$ cat src/rtl/sample_tick_sequencer.sv
// Programmable sample-rate scheduler: divides clk_i by a divisor latched at start and
// issues one req/ack sample request per period. Optional macro: SAMPLE_LIMIT_EN (auto-stop).
module sample_tick_sequencer #(
    parameter int DIV_W   = 16,
    parameter int COUNT_W = 24
) (
    input  logic               clk_i,
    input  logic               rst_i,
    input  logic               start_i,
    input  logic               stop_i,
    input  logic [DIV_W-1:0]   rate_div_i,
    input  logic               sample_ack_i,
`ifdef SAMPLE_LIMIT_EN
    input  logic [COUNT_W-1:0] sample_limit_i,
`endif
    output logic               sample_req_o,
    output logic               busy_o,
    output logic [COUNT_W-1:0] sample_count_o,
    output logic               overrun_o,
    output logic               done_o
);

    // state | meaning
    // IDLE  | not sequencing; count/overrun hold their last values
    // RUN   | period counter free-running, ticks raise sample requests
    // DRAIN | stop requested with a request outstanding; waiting for its ack
    typedef enum logic [1:0] {
        ST_IDLE  = 2'd0,
        ST_RUN   = 2'd1,
        ST_DRAIN = 2'd2
    } state_t;

    state_t             state_q, state_d;
    logic [DIV_W-1:0]   cnt_q, cnt_d;
    logic [DIV_W-1:0]   div_q, div_d;
    logic               req_q, req_d;
    logic [COUNT_W-1:0] count_q, count_d;
    logic               ovr_q, ovr_d;
    logic               done_q, done_d;
    logic               tick;
    logic               ack_ok;
    logic               limit_hit;
    logic [COUNT_W-1:0] count_inc;

`ifdef SAMPLE_LIMIT_EN
    logic [COUNT_W-1:0] limit_q, limit_d;
`endif

    assign tick      = (state_q == ST_RUN) && (cnt_q == div_q - DIV_W'(1));
    assign ack_ok    = req_q && sample_ack_i;
    assign count_inc = count_q + COUNT_W'(1);

`ifdef SAMPLE_LIMIT_EN
    assign limit_hit = (limit_q != '0) && (count_inc == limit_q);
`else
    assign limit_hit = 1'b0;
`endif

    always_comb begin
        state_d = state_q;
        cnt_d   = cnt_q;
        div_d   = div_q;
        req_d   = req_q;
        count_d = count_q;
        ovr_d   = ovr_q;
        done_d  = 1'b0;
`ifdef SAMPLE_LIMIT_EN
        limit_d = limit_q;
`endif
        case (state_q)
            ST_IDLE: begin
                if (start_i && !stop_i) begin
                    state_d = ST_RUN;
                    div_d   = (rate_div_i < DIV_W'(2)) ? DIV_W'(2) : rate_div_i;
                    cnt_d   = '0;
                    count_d = '0;
                    ovr_d   = 1'b0;
`ifdef SAMPLE_LIMIT_EN
                    limit_d = sample_limit_i;
`endif
                end
            end
            ST_RUN: begin
                cnt_d = tick ? '0 : cnt_q + DIV_W'(1);
                if (ack_ok) begin
                    count_d = count_inc;
                    if (limit_hit) begin
                        // auto-stop: a coinciding tick is dropped
                        req_d   = 1'b0;
                        state_d = ST_IDLE;
                        done_d  = 1'b1;
                    end else begin
                        req_d = tick;
                    end
                end else if (tick) begin
                    if (req_q) ovr_d = 1'b1;
                    else       req_d = 1'b1;
                end
                if (stop_i && !(ack_ok && limit_hit)) begin
                    state_d = req_d ? ST_DRAIN : ST_IDLE;
                end
            end
            ST_DRAIN: begin
                if (ack_ok) begin
                    count_d = count_inc;
                    req_d   = 1'b0;
                    state_d = ST_IDLE;
                    done_d  = limit_hit;
                end
            end
            default: begin
                state_d = ST_IDLE;
                req_d   = 1'b0;
            end
        endcase
    end

    always_ff @(posedge clk_i) begin
        if (rst_i) begin
            state_q <= ST_IDLE;
            cnt_q   <= '0;
            div_q   <= DIV_W'(2);
            req_q   <= 1'b0;
            count_q <= '0;
            ovr_q   <= 1'b0;
            done_q  <= 1'b0;
`ifdef SAMPLE_LIMIT_EN
            limit_q <= '0;
`endif
        end else begin
            state_q <= state_d;
            cnt_q   <= cnt_d;
            div_q   <= div_d;
            req_q   <= req_d;
            count_q <= count_d;
            ovr_q   <= ovr_d;
            done_q  <= done_d;
`ifdef SAMPLE_LIMIT_EN
            limit_q <= limit_d;
`endif
        end
    end

    assign sample_req_o   = req_q;
    assign busy_o         = (state_q != ST_IDLE);
    assign sample_count_o = count_q;
    assign overrun_o      = ovr_q;
    assign done_o         = done_q;

endmodule

$ cat config.mk
export PLATFORM = ihp-sg13g2
export DESIGN_NAME = sample_tick_sequencer
export DESIGN_NICKNAME = d
export VERILOG_FILES = /design/src/rtl/sample_tick_sequencer.sv
export SDC_FILE = /design/constraint.sdc
export NUM_CORES = 1
export LEC_CHECK = 0
export ABC_AREA = 1
export BUFFER_PORTS_ARGS = -buffer_cell sg13g2_buf_2
export CORE_ASPECT_RATIO = 0.8
export CORE_MARGIN = 20
export CORE_UTILIZATION = 35
export CTS_CLUSTER_SIZE = 5
export DETAILED_ROUTE_END_ITERATION = 10
export HOLD_SLACK_MARGIN = 0.02
export PLACE_DENSITY = 0.51
export RECOVER_POWER = 50
export SYNTH_ARGS = -nofsm -noshare
export SYNTH_HDL_FRONTEND = slang
export SYNTH_SLANG_ARGS = --single-unit
$ cat constraint.sdc
create_clock -name clk_i -period 2 [get_ports clk_i]
set_input_delay 0.1 -clock clk_i [delete_from_list [all_inputs] [get_ports clk_i]]
set_output_delay 0.1 -clock clk_i [all_outputs]
set_load 0.01 [all_outputs]
### After elaboration in Yosys (flattened, before gate mapping)

Index checks and enable logic that the tools add are counted.

* flip-flop bits (word level): 60
* input port bits: 21
* output and inout port bits: 28
* word-level logic and storage cells: 58

* add/subtract/negate cells: 3
* $lt $le $gt $ge: 1
* equality and inequality tests: 10
* mux-type cells: 22
* bitwise gates (word level): 1
* reduce and logical (&&, ||, !) cells: 15

Operators by type and width (number)
* $mux W16: 3
* $mux W24: 2
* $pmux W24 S2: 1
* $pmux W16 S2: 1
* $add A24 B1 Y24 const B: 1
* $add A16 B1 Y16 const B: 1
* $eq A16 B16 Y1: 1
* $lt A16 B2 Y1 const B: 1
* $sub A16 B1 Y16 const B: 1
* $ne A2 B2 Y1 const B: 6
* $mux W1: 8
* $mux W2: 4
* $pmux W2 S3: 1
* $reduce_and A2 Y1: 3
* $reduce_and A3 Y1: 2
* $reduce_bool A2 Y1: 3
* $reduce_and A5 Y1: 1
* $logic_and A1 B1 Y1: 3
* $pmux W1 S3: 1
* $eq A2 B1 Y1 const B: 1
* $eq A2 B2 Y1 const B: 1
* $logic_not A2 Y1: 1
* $ne A2 B1 Y1 const B: 1
* $pmux W1 S2: 1
* other kinds (3): 3

### Logic depth before layout (Yosys ltp)

Gate-level depths: netlist (run 1).

* depth in word-level cells: 9
* gate-level depth with buffers: 20

### Worst setup path before layout (run 1)

No wires, ideal clock.

* path kind: reg-to-reg
* from: register div_q[1]
* to: register cnt_q[6]
* arrival: 1.643 ns
* setup slack: 0.237 ns
* stages on the path, launching flop included: 16
* buffers on the path: 1
* path through: dfrbpq_1 > nor2_2 > nand4_1 > nor3_2 > nand4_1 > nor3_2 > nand2_2 > nand2_2 > xnor2_1 > nor2b_1 > nand3_1 > nand2_2 > nand2_2 > nand2_2 > buf_8 > nor2_2

* longest elaborated chain between the ends: 5

RTL lines
* from (decl): RTL line 35 `logic [DIV_W-1:0] div_q, div_d;`
* from (signal assigned): RTL line 133 `div_q <= div_d;`
* $sub A16 B1 Y16: RTL line 49 `assign tick = (state_q == ST_RUN) && (cnt_q == div_q - DIV_W'(1));`
* $eq A16 B16 Y1: RTL line 49
* $logic_and A1 B1 Y1: RTL line 49
* $mux W16: RTL line 84 `cnt_d = tick ? '0 : cnt_q + DIV_W'(1);`
* $pmux W16 S2: RTL line 70 `case (state_q)`
* to (signal assigned): RTL line 132 `cnt_q <= cnt_d;`
* to (decl): RTL line 34 `logic [DIV_W-1:0] cnt_q, cnt_d;`

Every way passes these cells.
A chain may end at the register's enable or synchronous reset.

### Worst setup path after layout (run 1)

* from: register div_q[1]
* to: register cnt_q[3]

Same word-level chain as after synthesis.

==> summary.md, run 1 <==
| Metric | Value |
|---|---|
| Post-route ant nets | `0` |
| Switch Pwr | `552 uW` |
| Nature of the critical path endpoint | `flip-flop` |
| Drt total wl | `11.6 mm` |
| Fin crit share | `92.8%` |
| # H-tree levels | `4` |
| CTS tree | `built` |
| Sequential-to-total area share from yosys stat | `49.0%` |
| Syn Inst Count | `414` |
| Violated checks | `max-fanout violations` |
| Clock Latency Late Sink | `0.30 ns` |
| Yosys reg bits | `60` |
| First-pass GRT wire length | `18.7 mm` |
| Clk slew on worst S/H paths | `0.03 ns` |
| # Taps | `0` |
| Max VDD drop | `11000 uV` |
| WL/cell | `20.0 um` |
| Lkg Pwr | `566 nW` |
| Simple-Gate Fraction of Synth Area | `31.4%` |
| Via count | `2950` |
| GP Congestion | `0.481` |
| Placed cell area | `7000 um2` |
| Mapped Avg Cell Area | `14.5 um2` |
| Share of power burned in registers | `47.7%` |
| Slew headroom | `86.8%` |
| Setup Skew | `0.0129 ns` |
| Initial antenna violation count | `0` |
| CTS Buffer Depth | `2` |
| Switching Share | `15.9%` |
| Fmax | `539 MHz` |
| Int Pwr | `2.92 mW` |
| Worst setup SP type | `flip-flop` |
| Port bufs | `47` |
| Die area | `29300 um2` |
| Vias in the first global route | `3138` |
| Synth area leaders | `dfrbpq_1 49%, nand2_1 8.6%, nor2_1 5.4%, xnor2_1 4.8%, inv_1 4.3%` |
| Pins over their slew limit | `0` |
| DP HPWL | `9.04 mm` |
| Worst Path Required | `2.18 ns` |
| Largest net degree at the start of global routing | `17` |
| Post-synth top area cell | `dfrbpq_1` |
| Die Width | `186 um` |
| MaxCap Viol Count | `0` |
| WHS | `0.0609 ns` |
| Final setup vio count | `0` |
| Die Span Y | `157 um` |
| Outcome | `finished, violations left` |
| # diodes | `0` |
| Critical path's largest stage delay | `0.19 ns` |
| Initial core utilization | `36.3%` |
| Largest family of logic cells by synthesized area | `simple AND/OR/NAND/NOR gates` |
| Portion of netlist area occupied by mux cells | `0%` |
| Crit Path Class | `flip-flop to flip-flop` |
| CP Cell Sequence | `nor2_2 -> nand4_1 -> nor3_2 -> nand4_1 -> buf_2 -> nor3_2 -> nand4_1 -> nand2_1 -> nor2b_1 -> nor2_1 -> nand3_1 -> nand2_2 -> nand2_2 -> nand2_2 -> buf_8 -> nor2b_1` |
| Synthesized cell area | `6000 um2` |
| Crit path max fanout | `8` |
| Yosys cell types | `28` |
| Clock network power share | `47.4%` |
| Clock sink count | `60` |
| Residual DRC | `0` |
| Top cell type's share of synthesized area | `49.0%` |
| Remaining global-route overflow | `0` |
| Pre-antenna DRT Iters | `6` |
| Total track usage | `5.72%` |
| Initial DRC Count | `75` |
| Fillcell total | `1013` |
| CP arrival | `2.04 ns` |
| RSZ-0062 raised after global routing | `yes` |
| Synth warn | `1` |
| FP Rows | `30` |
| Least-Margin Pin Slew | `0.332 ns` |
| Post-layout min period | `1.86 ns` |
| PwrDens | `429 nW/um2` |
| Core area | `16500 um2` |
| Fin. Hold Viols | `0` |
| Comb pwr share | `4.9%` |
| Syn-to-layout area delta | `34.9%` |
| NumNets Final | `600` |
| Total power | `3.47 mW` |
| Critical path's slowest cell | `nand4_1` |
| Xor and xnor fraction of the mapped netlist area | `5.56%` |
| Design area | `8100 um2` |
| Root buffer cell | `buf_8` |
| I/O Pins | `49` |
| Total CTS buffers | `17` |
| Vias per cell | `5.08` |
| Pins over their fanout limit | `1` |
| HP Class | `input port to flip-flop` |
| Compound-gate portion of the synthesized area | `8.31%` |
| Layout cell share with drive strength beyond 1 | `12.9%` |
==> Yosys cell counts, drive strengths merged <==
library cell,n
a21oi,21
a221oi,2
dfrbpq,60
tielo,1
xor2,3
nand2b,5
nand3,24
tiehi,1
and3,1
and2,3
nor2b,15
nor3,27
nand4,8
o21ai,26
buf,8
nor2,55
a22oi,4
nand3b,3
nor4,3
xnor2,20
inv,47
nand2,76
and4,1
==> path summary, 6_finish.rpt <==
check / startpoint / to / slack, ns / cells past startpoint
setup / recovery: div_q[1]$_SDFFE_PP1P_ / cnt_q[3]$_SDFFE_PP0P_ / 0.14 / 16
hold / removal: rate_div_i[1] / div_q[1]$_SDFFE_PP1P_ / 0.06 / 3
hold reg to reg: sample_count_o[23]$_SDFFE_PP0P_ / sample_count_o[23]$_SDFFE_PP0P_ / 0.29 / 1
setup reg to reg: div_q[1]$_SDFFE_PP1P_ / cnt_q[3]$_SDFFE_PP0P_ / 0.14 / 16
==> cells in the final DEF, fill, tap and decap left out, drive strengths merged <==
cell	count
inv	51
xnor2	20
nor4	3
dfrbpq	60
tielo	1
o21ai	26
a221oi	2
nor3	27
nand2b	5
and3	1
nand3b	3
a22oi	4
nor2	55
a21oi	21
xor2	3
dlygate4sd3	17
nor2b	15
tiehi	60
nand2	76
nand3	24
nand4	8
buf	95
and4	1
and2	3
==> critical path: cells and delay by family (launching register included) <==
kind / cells / cell delay, ns
buf+inv: 2 / 0.23
flops: 1 / 0.18
simple gates: 14 / 1.34
==> state kept, by name (all words and copies together), names as in the netlist <==
signal and count:
sample_count_o 24, div_q 16, overrun_o 1, cnt_q 16, sample_req_o 1, state_q 2
==> logic make-up (layout without fill, tap and decap cells) <==
| kind of cell | after synthesis | after routing |
|---|---|---|
| XOR/XNOR | 23 | 23 |
| flip-flops | 60 | 60 |
| AO/OA/AOI/OAI | 53 | 53 |
| other | 2 | 61 |
| buffers and inverters | 55 | 163 |
| AND/OR/NAND/NOR | 221 | 221 |
==> layer usage <==
layer   wire, um  GRT usage [%]  part of all wire, %  up-vias
Metal3      5400           9.98                   46       29
Metal1         -              -                    -     1675
Metal2      6060           13.2                   52     1246
Metal4       168              0                  1.4        0
Metal5         0              0                    0        -
==> power groups by stage <==
stage / registers [mW] / clock network, mW / logic [mW]
floorplan: 1.67 / 0 / 0.0941
global placement: 1.67 / 0 / 0.147
detailed placement: 1.67 / 0 / 0.148
CTS: 1.66 / 1.67 / 0.168
global route: 1.66 / 1.73 / 0.193
finish: 1.66 / 1.65 / 0.171
==> area by class of cell <==
type	count	area (um2)	area share, %
clock buffer	17	749	9.26
clock inverter	4	21.8	0.269
inverter	47	261	3.23
multi-input combinational	297	2760	34.1
sequential	60	2940	36.3
tie	61	443	5.47
timing repair buffer	95	918	11.3
==> through the flow <==
| stage | setup slack (ns) | std cells | setup TNS [ns] | utilization, % |
|---|---|---|---|---|
| 2_1_floorplan | 0.237 | 473 | 0 | - |
| 3_3_place_gp | 0.0982 | 538 | 0 | 42.3 |
| 3_5_place_dp | 0.0818 | 538 | 0 | 42.3 |
| 4_1_cts | 0.0699 | 576 | 0 | 48.7 |
| 5_1_grt | -0.0470 | 581 | -0.355 | 48.9 |
| 6_report | 0.144 | 581 | 0 | 48.9 |
==> repair_timing <==
action | CTS | global route
endpoints found under the setup margin | 0 | 21
gates resized for setup | 0 | 17
hold buffers | 17 | 0
setup buffers | 0 | 6
endpoints found under the hold margin | 18 | 0
Note: power is estimated with default switching activity, not from simulation.
==> inputs of run 2 (changes only) <==
==> constraint.sdc (replaced) <==
create_clock -name clk_i -period 2.4 [get_ports clk_i]
set_input_delay 0.12 -clock clk_i [delete_from_list [all_inputs] [get_ports clk_i]]
set_output_delay 0.12 -clock clk_i [all_outputs]
set_load 0.01 [all_outputs]
==> run 2 against run 1 <==
The run still ends with max-fanout violations unresolved. Utilization shrank 1.6 points. Register-to-register slack gained 0.16 ns. Clock power fell by 17%. Power shrank 17%. Routed wire length shrank 1.5%. Maximum frequency shrank 12%. Largest power group unchanged.
==> summary.md, run 2 (synthesized netlist as in run 1, its figures left out) <==
| Metric | Value |
|---|---|
| Outcome | `finished, violations left` |
| Violated checks | `max-fanout violations` |
| Slew headroom | `85.7%` |
| HP Class | `input port to flip-flop` |
| Post-route ant nets | `0` |
| Initial core utilization | `36.3%` |
| MaxCap Viol Count | `0` |
| CP Cell Sequence | `nor2_2 -> nand4_1 -> nor3_2 -> nand4_1 -> nor3_2 -> nand3_1 -> nor2b_1 -> a21oi_1 -> nor2_1 -> nand3_1 -> nand2_2 -> nand2_2 -> nand2_2 -> buf_2 -> nor2b_1` |
| Least-Margin Pin Slew | `0.360 ns` |
| # diodes | `0` |
| Pins over their fanout limit | `1` |
| Most frequent CP cell | `nand2_2` |
| Core area | `16500 um2` |
| PwrDens | `368 nW/um2` |
| Final setup vio count | `0` |
| RSZ-0062 raised after global routing | `no` |
| DR WL Metal3 | `5.40 mm` |
| Pins over their slew limit | `0` |
| Max FFs per register | `24` |
| Worst Path Required | `2.58 ns` |
| WHS | `0.0430 ns` |
| Via count | `2901` |
| # H-tree levels | `4` |
| Nature of the critical path endpoint | `flip-flop` |
| Fin crit share | `87.5%` |
| Metal4 wire len | `123 um` |
| Largest net degree at the start of global routing | `17` |
| First-pass GRT wire length | `18.4 mm` |
| Most frequent cells in the layout | `71 x nand2_1, 60 x dfrbpq_1, 60 x tiehi` |
| Clock sink count | `60` |
| I/O Pins | `49` |
| CTS Buffer Depth | `2` |
| Root buffer cell | `buf_8` |
| Setup Skew | `0.00891 ns` |
| Remaining global-route overflow | `0` |
| Initial antenna violation count | `0` |
| Post-layout min period | `2.10 ns` |
| Max VDD drop | `7080 uV` |
| GP Congestion | `0.480` |
| Critical path's slowest cell | `nand4_1` |
| Total CTS buffers | `17` |
| Fin. Hold Viols | `0` |
| Crit path max fanout | `8` |
| Wl on Metal2 | `5.93 mm` |
| Initial DRC Count | `98` |
| Post_cts resized | `0` |
| Residual DRC | `0` |
| FP Rows | `30` |
| CP arrival | `2.27 ns` |
| Syn-to-layout area delta | `30.6%` |
| DP HPWL | `9.00 mm` |
| Clk slew on worst S/H paths | `0.03 ns` |
| Setup Fix Bufs, Post-CTS | `0` |
| Worst setup margin | `0.301 ns` |
| Fmax | `476 MHz` |
| Layout cell share with drive strength beyond 1 | `10.2%` |
| Commonest non-fill, non-tap cell in the layout | `nand2_1` |
| CTS tree | `built` |
| Lkg Pwr | `577 nW` |
| NumNets Final | `579` |
| Setup TNS Final | `0 ns` |
| Die Span Y | `157 um` |
| Worst setup SP type | `flip-flop` |
| Cts hold-fix bufs | `15` |
| Vias in the first global route | `3145` |
| DP Worst Slack | `0.314 ns` |
| Total track usage | `5.70%` |
| Slack of the worst reg-to-reg path | `0.30 ns` |
| Die area | `29300 um2` |
| # Taps | `0` |
| Crit Path Class | `flip-flop to flip-flop` |
| Port bufs | `47` |
| Critical path's largest stage delay | `0.23 ns` |
| Vias per cell | `5.18` |
| Pre-antenna DRT Iters | `4` |
| Drt total wl | `11.5 mm` |
| WL/cell | `20.5 um` |
| Clock Latency Late Sink | `0.29 ns` |
| Die Width | `186 um` |
==> run 2: changes by cell type in the layout (fill, tap and decap cells not counted), moves of 3 or more <==
cell | previous run | this run
buf_1 | 53 | 38
inv_1 | 48 | 51
inv_2 | 3 | 0
nor2b_1 | 10 | 13
nor2b_2 | 5 | 2
==> run 2: layout make-up <==
type	count	area, um2
Clock buffer	17	749
Fill cell	1032	8710
Clock inverter	4	21.8
Multi-Input combinational cell	297	2720
Timing Repair Buffer	74	711
Sequential cell	60	2940
Tie cell	61	443
Inverter	47	256
==> run 2: worst paths after layout <==
kind | start | endpoint | cells after the start
worst max-delay path | div_q[1]$_SDFFE_PP1P_ | cnt_q[3]$_SDFFE_PP0P_ | 15
worst min-delay path | rate_div_i[2] | div_q[2]$_SDFFE_PP0P_ | 3
worst max register to register | div_q[1]$_SDFFE_PP1P_ | cnt_q[3]$_SDFFE_PP0P_ | 15
worst min register to register | sample_count_o[23]$_SDFFE_PP0P_ | sample_count_o[23]$_SDFFE_PP0P_ | 1
==> run 2: worst max-delay path: cells and delay by family, from the launching register on <==
family                 cells  cell delay, ns
AOI/OAI and AO/OA          1            0.04
buffers and inverters      1            0.17
DFF                        1            0.22
and+or+nand+nor           13            1.55
==> run 2: power breakdown <==
| group | switching (mW) | internal, mW | total, mW |
|---|---|---|---|
| clock network | 0.371 | 1.00 | 1.37 |
| logic | 0.0783 | 0.0509 | 0.129 |
| registers | 0.00792 | 1.37 | 1.38 |
| total | 0.457 | 2.42 | 2.88 |
==> run 2: layer usage <==
metal / global-route usage, % / up-vias / share of wire [%]
Metal1: - / 1631 / -
Metal2: 12.9 / 1249 / 52
Metal3: 10.2 / 21 / 47
Metal4: 0 / 0 / 1.1
Metal5: 0 / - / 0
==> run 2: per-stage QoR <==
| stage | instances | cell area, um2 | utilization [%] | power (mW) |
|---|---|---|---|---|
| floorplan | 473 | 6430 | - | 1.47 |
| global placement | 524 | 6870 | 41.5 | 1.51 |
| detailed placement | 524 | 6870 | 41.5 | 1.51 |
| CTS | 560 | 7890 | 47.7 | 2.91 |
| global route | 560 | 7840 | 47.4 | 2.97 |
| finish | 560 | 7840 | 47.4 | 2.88 |
==> inputs of run 3 (changes only) <==
--- a/config.mk
+++ b/config.mk
@@ -13,7 +13,7 @@
 export CTS_CLUSTER_SIZE = 5
 export DETAILED_ROUTE_END_ITERATION = 10
 export HOLD_SLACK_MARGIN = 0.02
-export PLACE_DENSITY = 0.51
+export PLACE_DENSITY = 0.53
 export RECOVER_POWER = 50
 export SYNTH_ARGS = -nofsm -noshare
 export SYNTH_HDL_FRONTEND = slang
==> constraint.sdc (replaced) <==
create_clock -name clk_i -period 1.8 [get_ports clk_i]
set_input_delay 0.09 -clock clk_i [delete_from_list [all_inputs] [get_ports clk_i]]
set_output_delay 0.09 -clock clk_i [all_outputs]
set_load 0.01 [all_outputs]
==> run 3 against run 2 <==
The run still ends with max-fanout violations unresolved. Sequential power up 33%. Die area unchanged. Count of clock-buffer cells in the layout is the same. Routed wire length rose by 4.1%. Combinational power rose by 53%. Clock skew up 0.018 ns. Critical path depth rose by 1. Final cell count increased by 5.9%. Final area increased by 4.6%. First-iteration DRC count fell by 5.1%. Critical endpoint is now cnt_q[11]$_SDFFE_PP0P_.
==> summary.md, run 3 (synthesized netlist as in run 1, its figures left out) <==
| Metric | Value |
|---|---|
| Outcome | `finished, violations left` |
| Violated checks | `max-fanout violations` |
| CTS Buffer Depth | `2` |
| CP Cell Sequence | `nor2_2 -> nand4_1 -> nor3_2 -> nand4_1 -> buf_2 -> nor3_2 -> nand3_1 -> nor2b_1 -> a21oi_1 -> nor2_1 -> nand3_1 -> nand2_2 -> nand2_2 -> nand2_2 -> buf_8 -> nor2b_2` |
| Layout cell share with drive strength beyond 1 | `13.3%` |
| Wl on Metal2 | `6.42 mm` |
| Fmax | `561 MHz` |
| Most frequent cells in the layout | `69 x nand2_1, 64 x buf_1, 60 x tiehi` |
| Final core utilization | `49.5%` |
| Max FFs per register | `24` |
| Setup TNS Final | `0 ns` |
| # Taps | `0` |
| Worst setup margin | `0.0172 ns` |
| Lkg Pwr | `561 nW` |
| Fillcell total | `1008` |
| Die Width | `186 um` |
| Final Non-Filler Cells | `593` |
| Nature of the critical path endpoint | `flip-flop` |
| # H-tree levels | `4` |
| # diodes | `0` |
| Total power | `3.88 mW` |
| Clk slew on worst S/H paths | `0.03 ns` |
| GP Congestion | `0.480` |
| Via count | `3024` |
| Post-layout min period | `1.78 ns` |
| WL/cell | `20.1 um` |
| Pre-antenna DRT Iters | `4` |
| Pins over their slew limit | `0` |
| Clock Latency Late Sink | `0.30 ns` |
| Die Span Y | `157 um` |
| Core area | `16500 um2` |
| Drt total wl | `11.9 mm` |
| NumNets Final | `612` |
| CTS tree | `built` |
| Residual DRC | `0` |
| Total track usage | `5.74%` |
| Worst setup SP type | `flip-flop` |
| Slew headroom | `86.3%` |
| Worst Path Required | `1.97 ns` |
| PwrDens | `474 nW/um2` |
| Placed cell area | `7060 um2` |
| Design area | `8200 um2` |
| Remaining global-route overflow | `0` |
| Least-Margin Pin Slew | `0.344 ns` |
| Crit Path Class | `flip-flop to flip-flop` |
| Vias per cell | `5.10` |
| DP HPWL | `9.22 mm` |
| Port bufs | `47` |
| Critical path's largest stage delay | `0.18 ns` |
| Vias in the first global route | `3182` |
| DR WL Metal3 | `5.39 mm` |
| First-pass GRT wire length | `18.8 mm` |
| DP Worst Slack | `-0.0209 ns` |
| FP Rows | `30` |
| WHS | `0.0904 ns` |
| HP Class | `input port to flip-flop` |
| Setup Skew | `0.0270 ns` |
| Die area | `29300 um2` |
| Initial core utilization | `36.3%` |
| Fin crit share | `99.0%` |
| RSZ-0062 raised after global routing | `yes` |
| Post-route ant nets | `0` |
| DR top layer | `Metal4` |
| Commonest non-fill, non-tap cell in the layout | `nand2_1` |
| MaxCap Viol Count | `0` |
| CP top delay family | `simple AND/OR/NAND/NOR gates` |
| Initial antenna violation count | `0` |
| Initial DRC Count | `93` |
| Fin. Hold Viols | `0` |
| Final setup vio count | `0` |
| Pins over their fanout limit | `1` |
| Largest net degree at the start of global routing | `17` |
| Critical path's slowest cell | `dfrbpq_2` |
| CP arrival | `1.95 ns` |
| Most frequent CP cell | `nand2_2` |
| CP bufs+invs | `2` |
| Crit path max fanout | `4` |
| Total CTS buffers | `17` |
| Metal4 wire len | `111 um` |
| Root buffer cell | `buf_8` |
| I/O Pins | `49` |
| Max VDD drop | `6640 uV` |
| Cells after DPL | `548` |
| Clock sink count | `60` |
| Syn-to-layout area delta | `36.6%` |
## run 3: power by group
part / internal (mW) / total, mW / switching (mW)
sequential: 1.83 / 1.84 / 0.00935
clock: 1.34 / 1.85 / 0.511
combinational: 0.0835 / 0.197 / 0.113
## run 3: cell type report
type                       instances  area, um2  area share, %
clock inverter                     4       21.8          0.266
sequential                        60       2940           35.9
tie                               61        443           5.40
inverter                          47        259           3.17
clock buffer                      17        749           9.14
multi-input combinational        297       2770           33.8
timing repair buffer             107       1010           12.3
## run 3: per-layer routing
layer	vias up	global-route usage, %
Metal5	-	0
Metal4	0	0
Metal3	23	9.68
Metal2	1309	13.7
Metal1	1692	-
## run 3: worst paths after layout
path                                                 startpoint                              end  slack (ns)  depth (start not counted)
worst min-delay path                               sample_ack_i          state_q[1]$_SDFFE_PP0P_        0.09                          4
worst max register to register            div_q[0]$_SDFFE_PP0P_           cnt_q[11]$_SDFFE_PP0P_        0.02                         16
worst max-delay path                      div_q[0]$_SDFFE_PP0P_           cnt_q[11]$_SDFFE_PP0P_        0.02                         16
worst min register to register  sample_count_o[23]$_SDFFE_PP0P_  sample_count_o[23]$_SDFFE_PP0P_        0.28                          1
## run 3: worst register-to-register path: stages, from the launching register on
cell and delay [ns]:
dfrbpq_2 0.18, nor2_2 0.08, nand4_1 0.15, nor3_2 0.12, nand4_1 0.11, buf_2 0.12
nor3_2 0.12, nand3_1 0.15, nor2b_1 0.09, a21oi_1 0.05, nor2_1 0.06, nand3_1 0.13
nand2_2 0.07, nand2_2 0.05, nand2_2 0.06, buf_8 0.09, nor2b_2 0.03
## run 3: timing repair
action,4_1_cts,5_1_grt
hold buffers,17,0
resized for setup,7,16
pin swaps,2,5
endpoints found under the setup margin,14,23
setup buffers,4,3
endpoints found under the hold margin,18,0
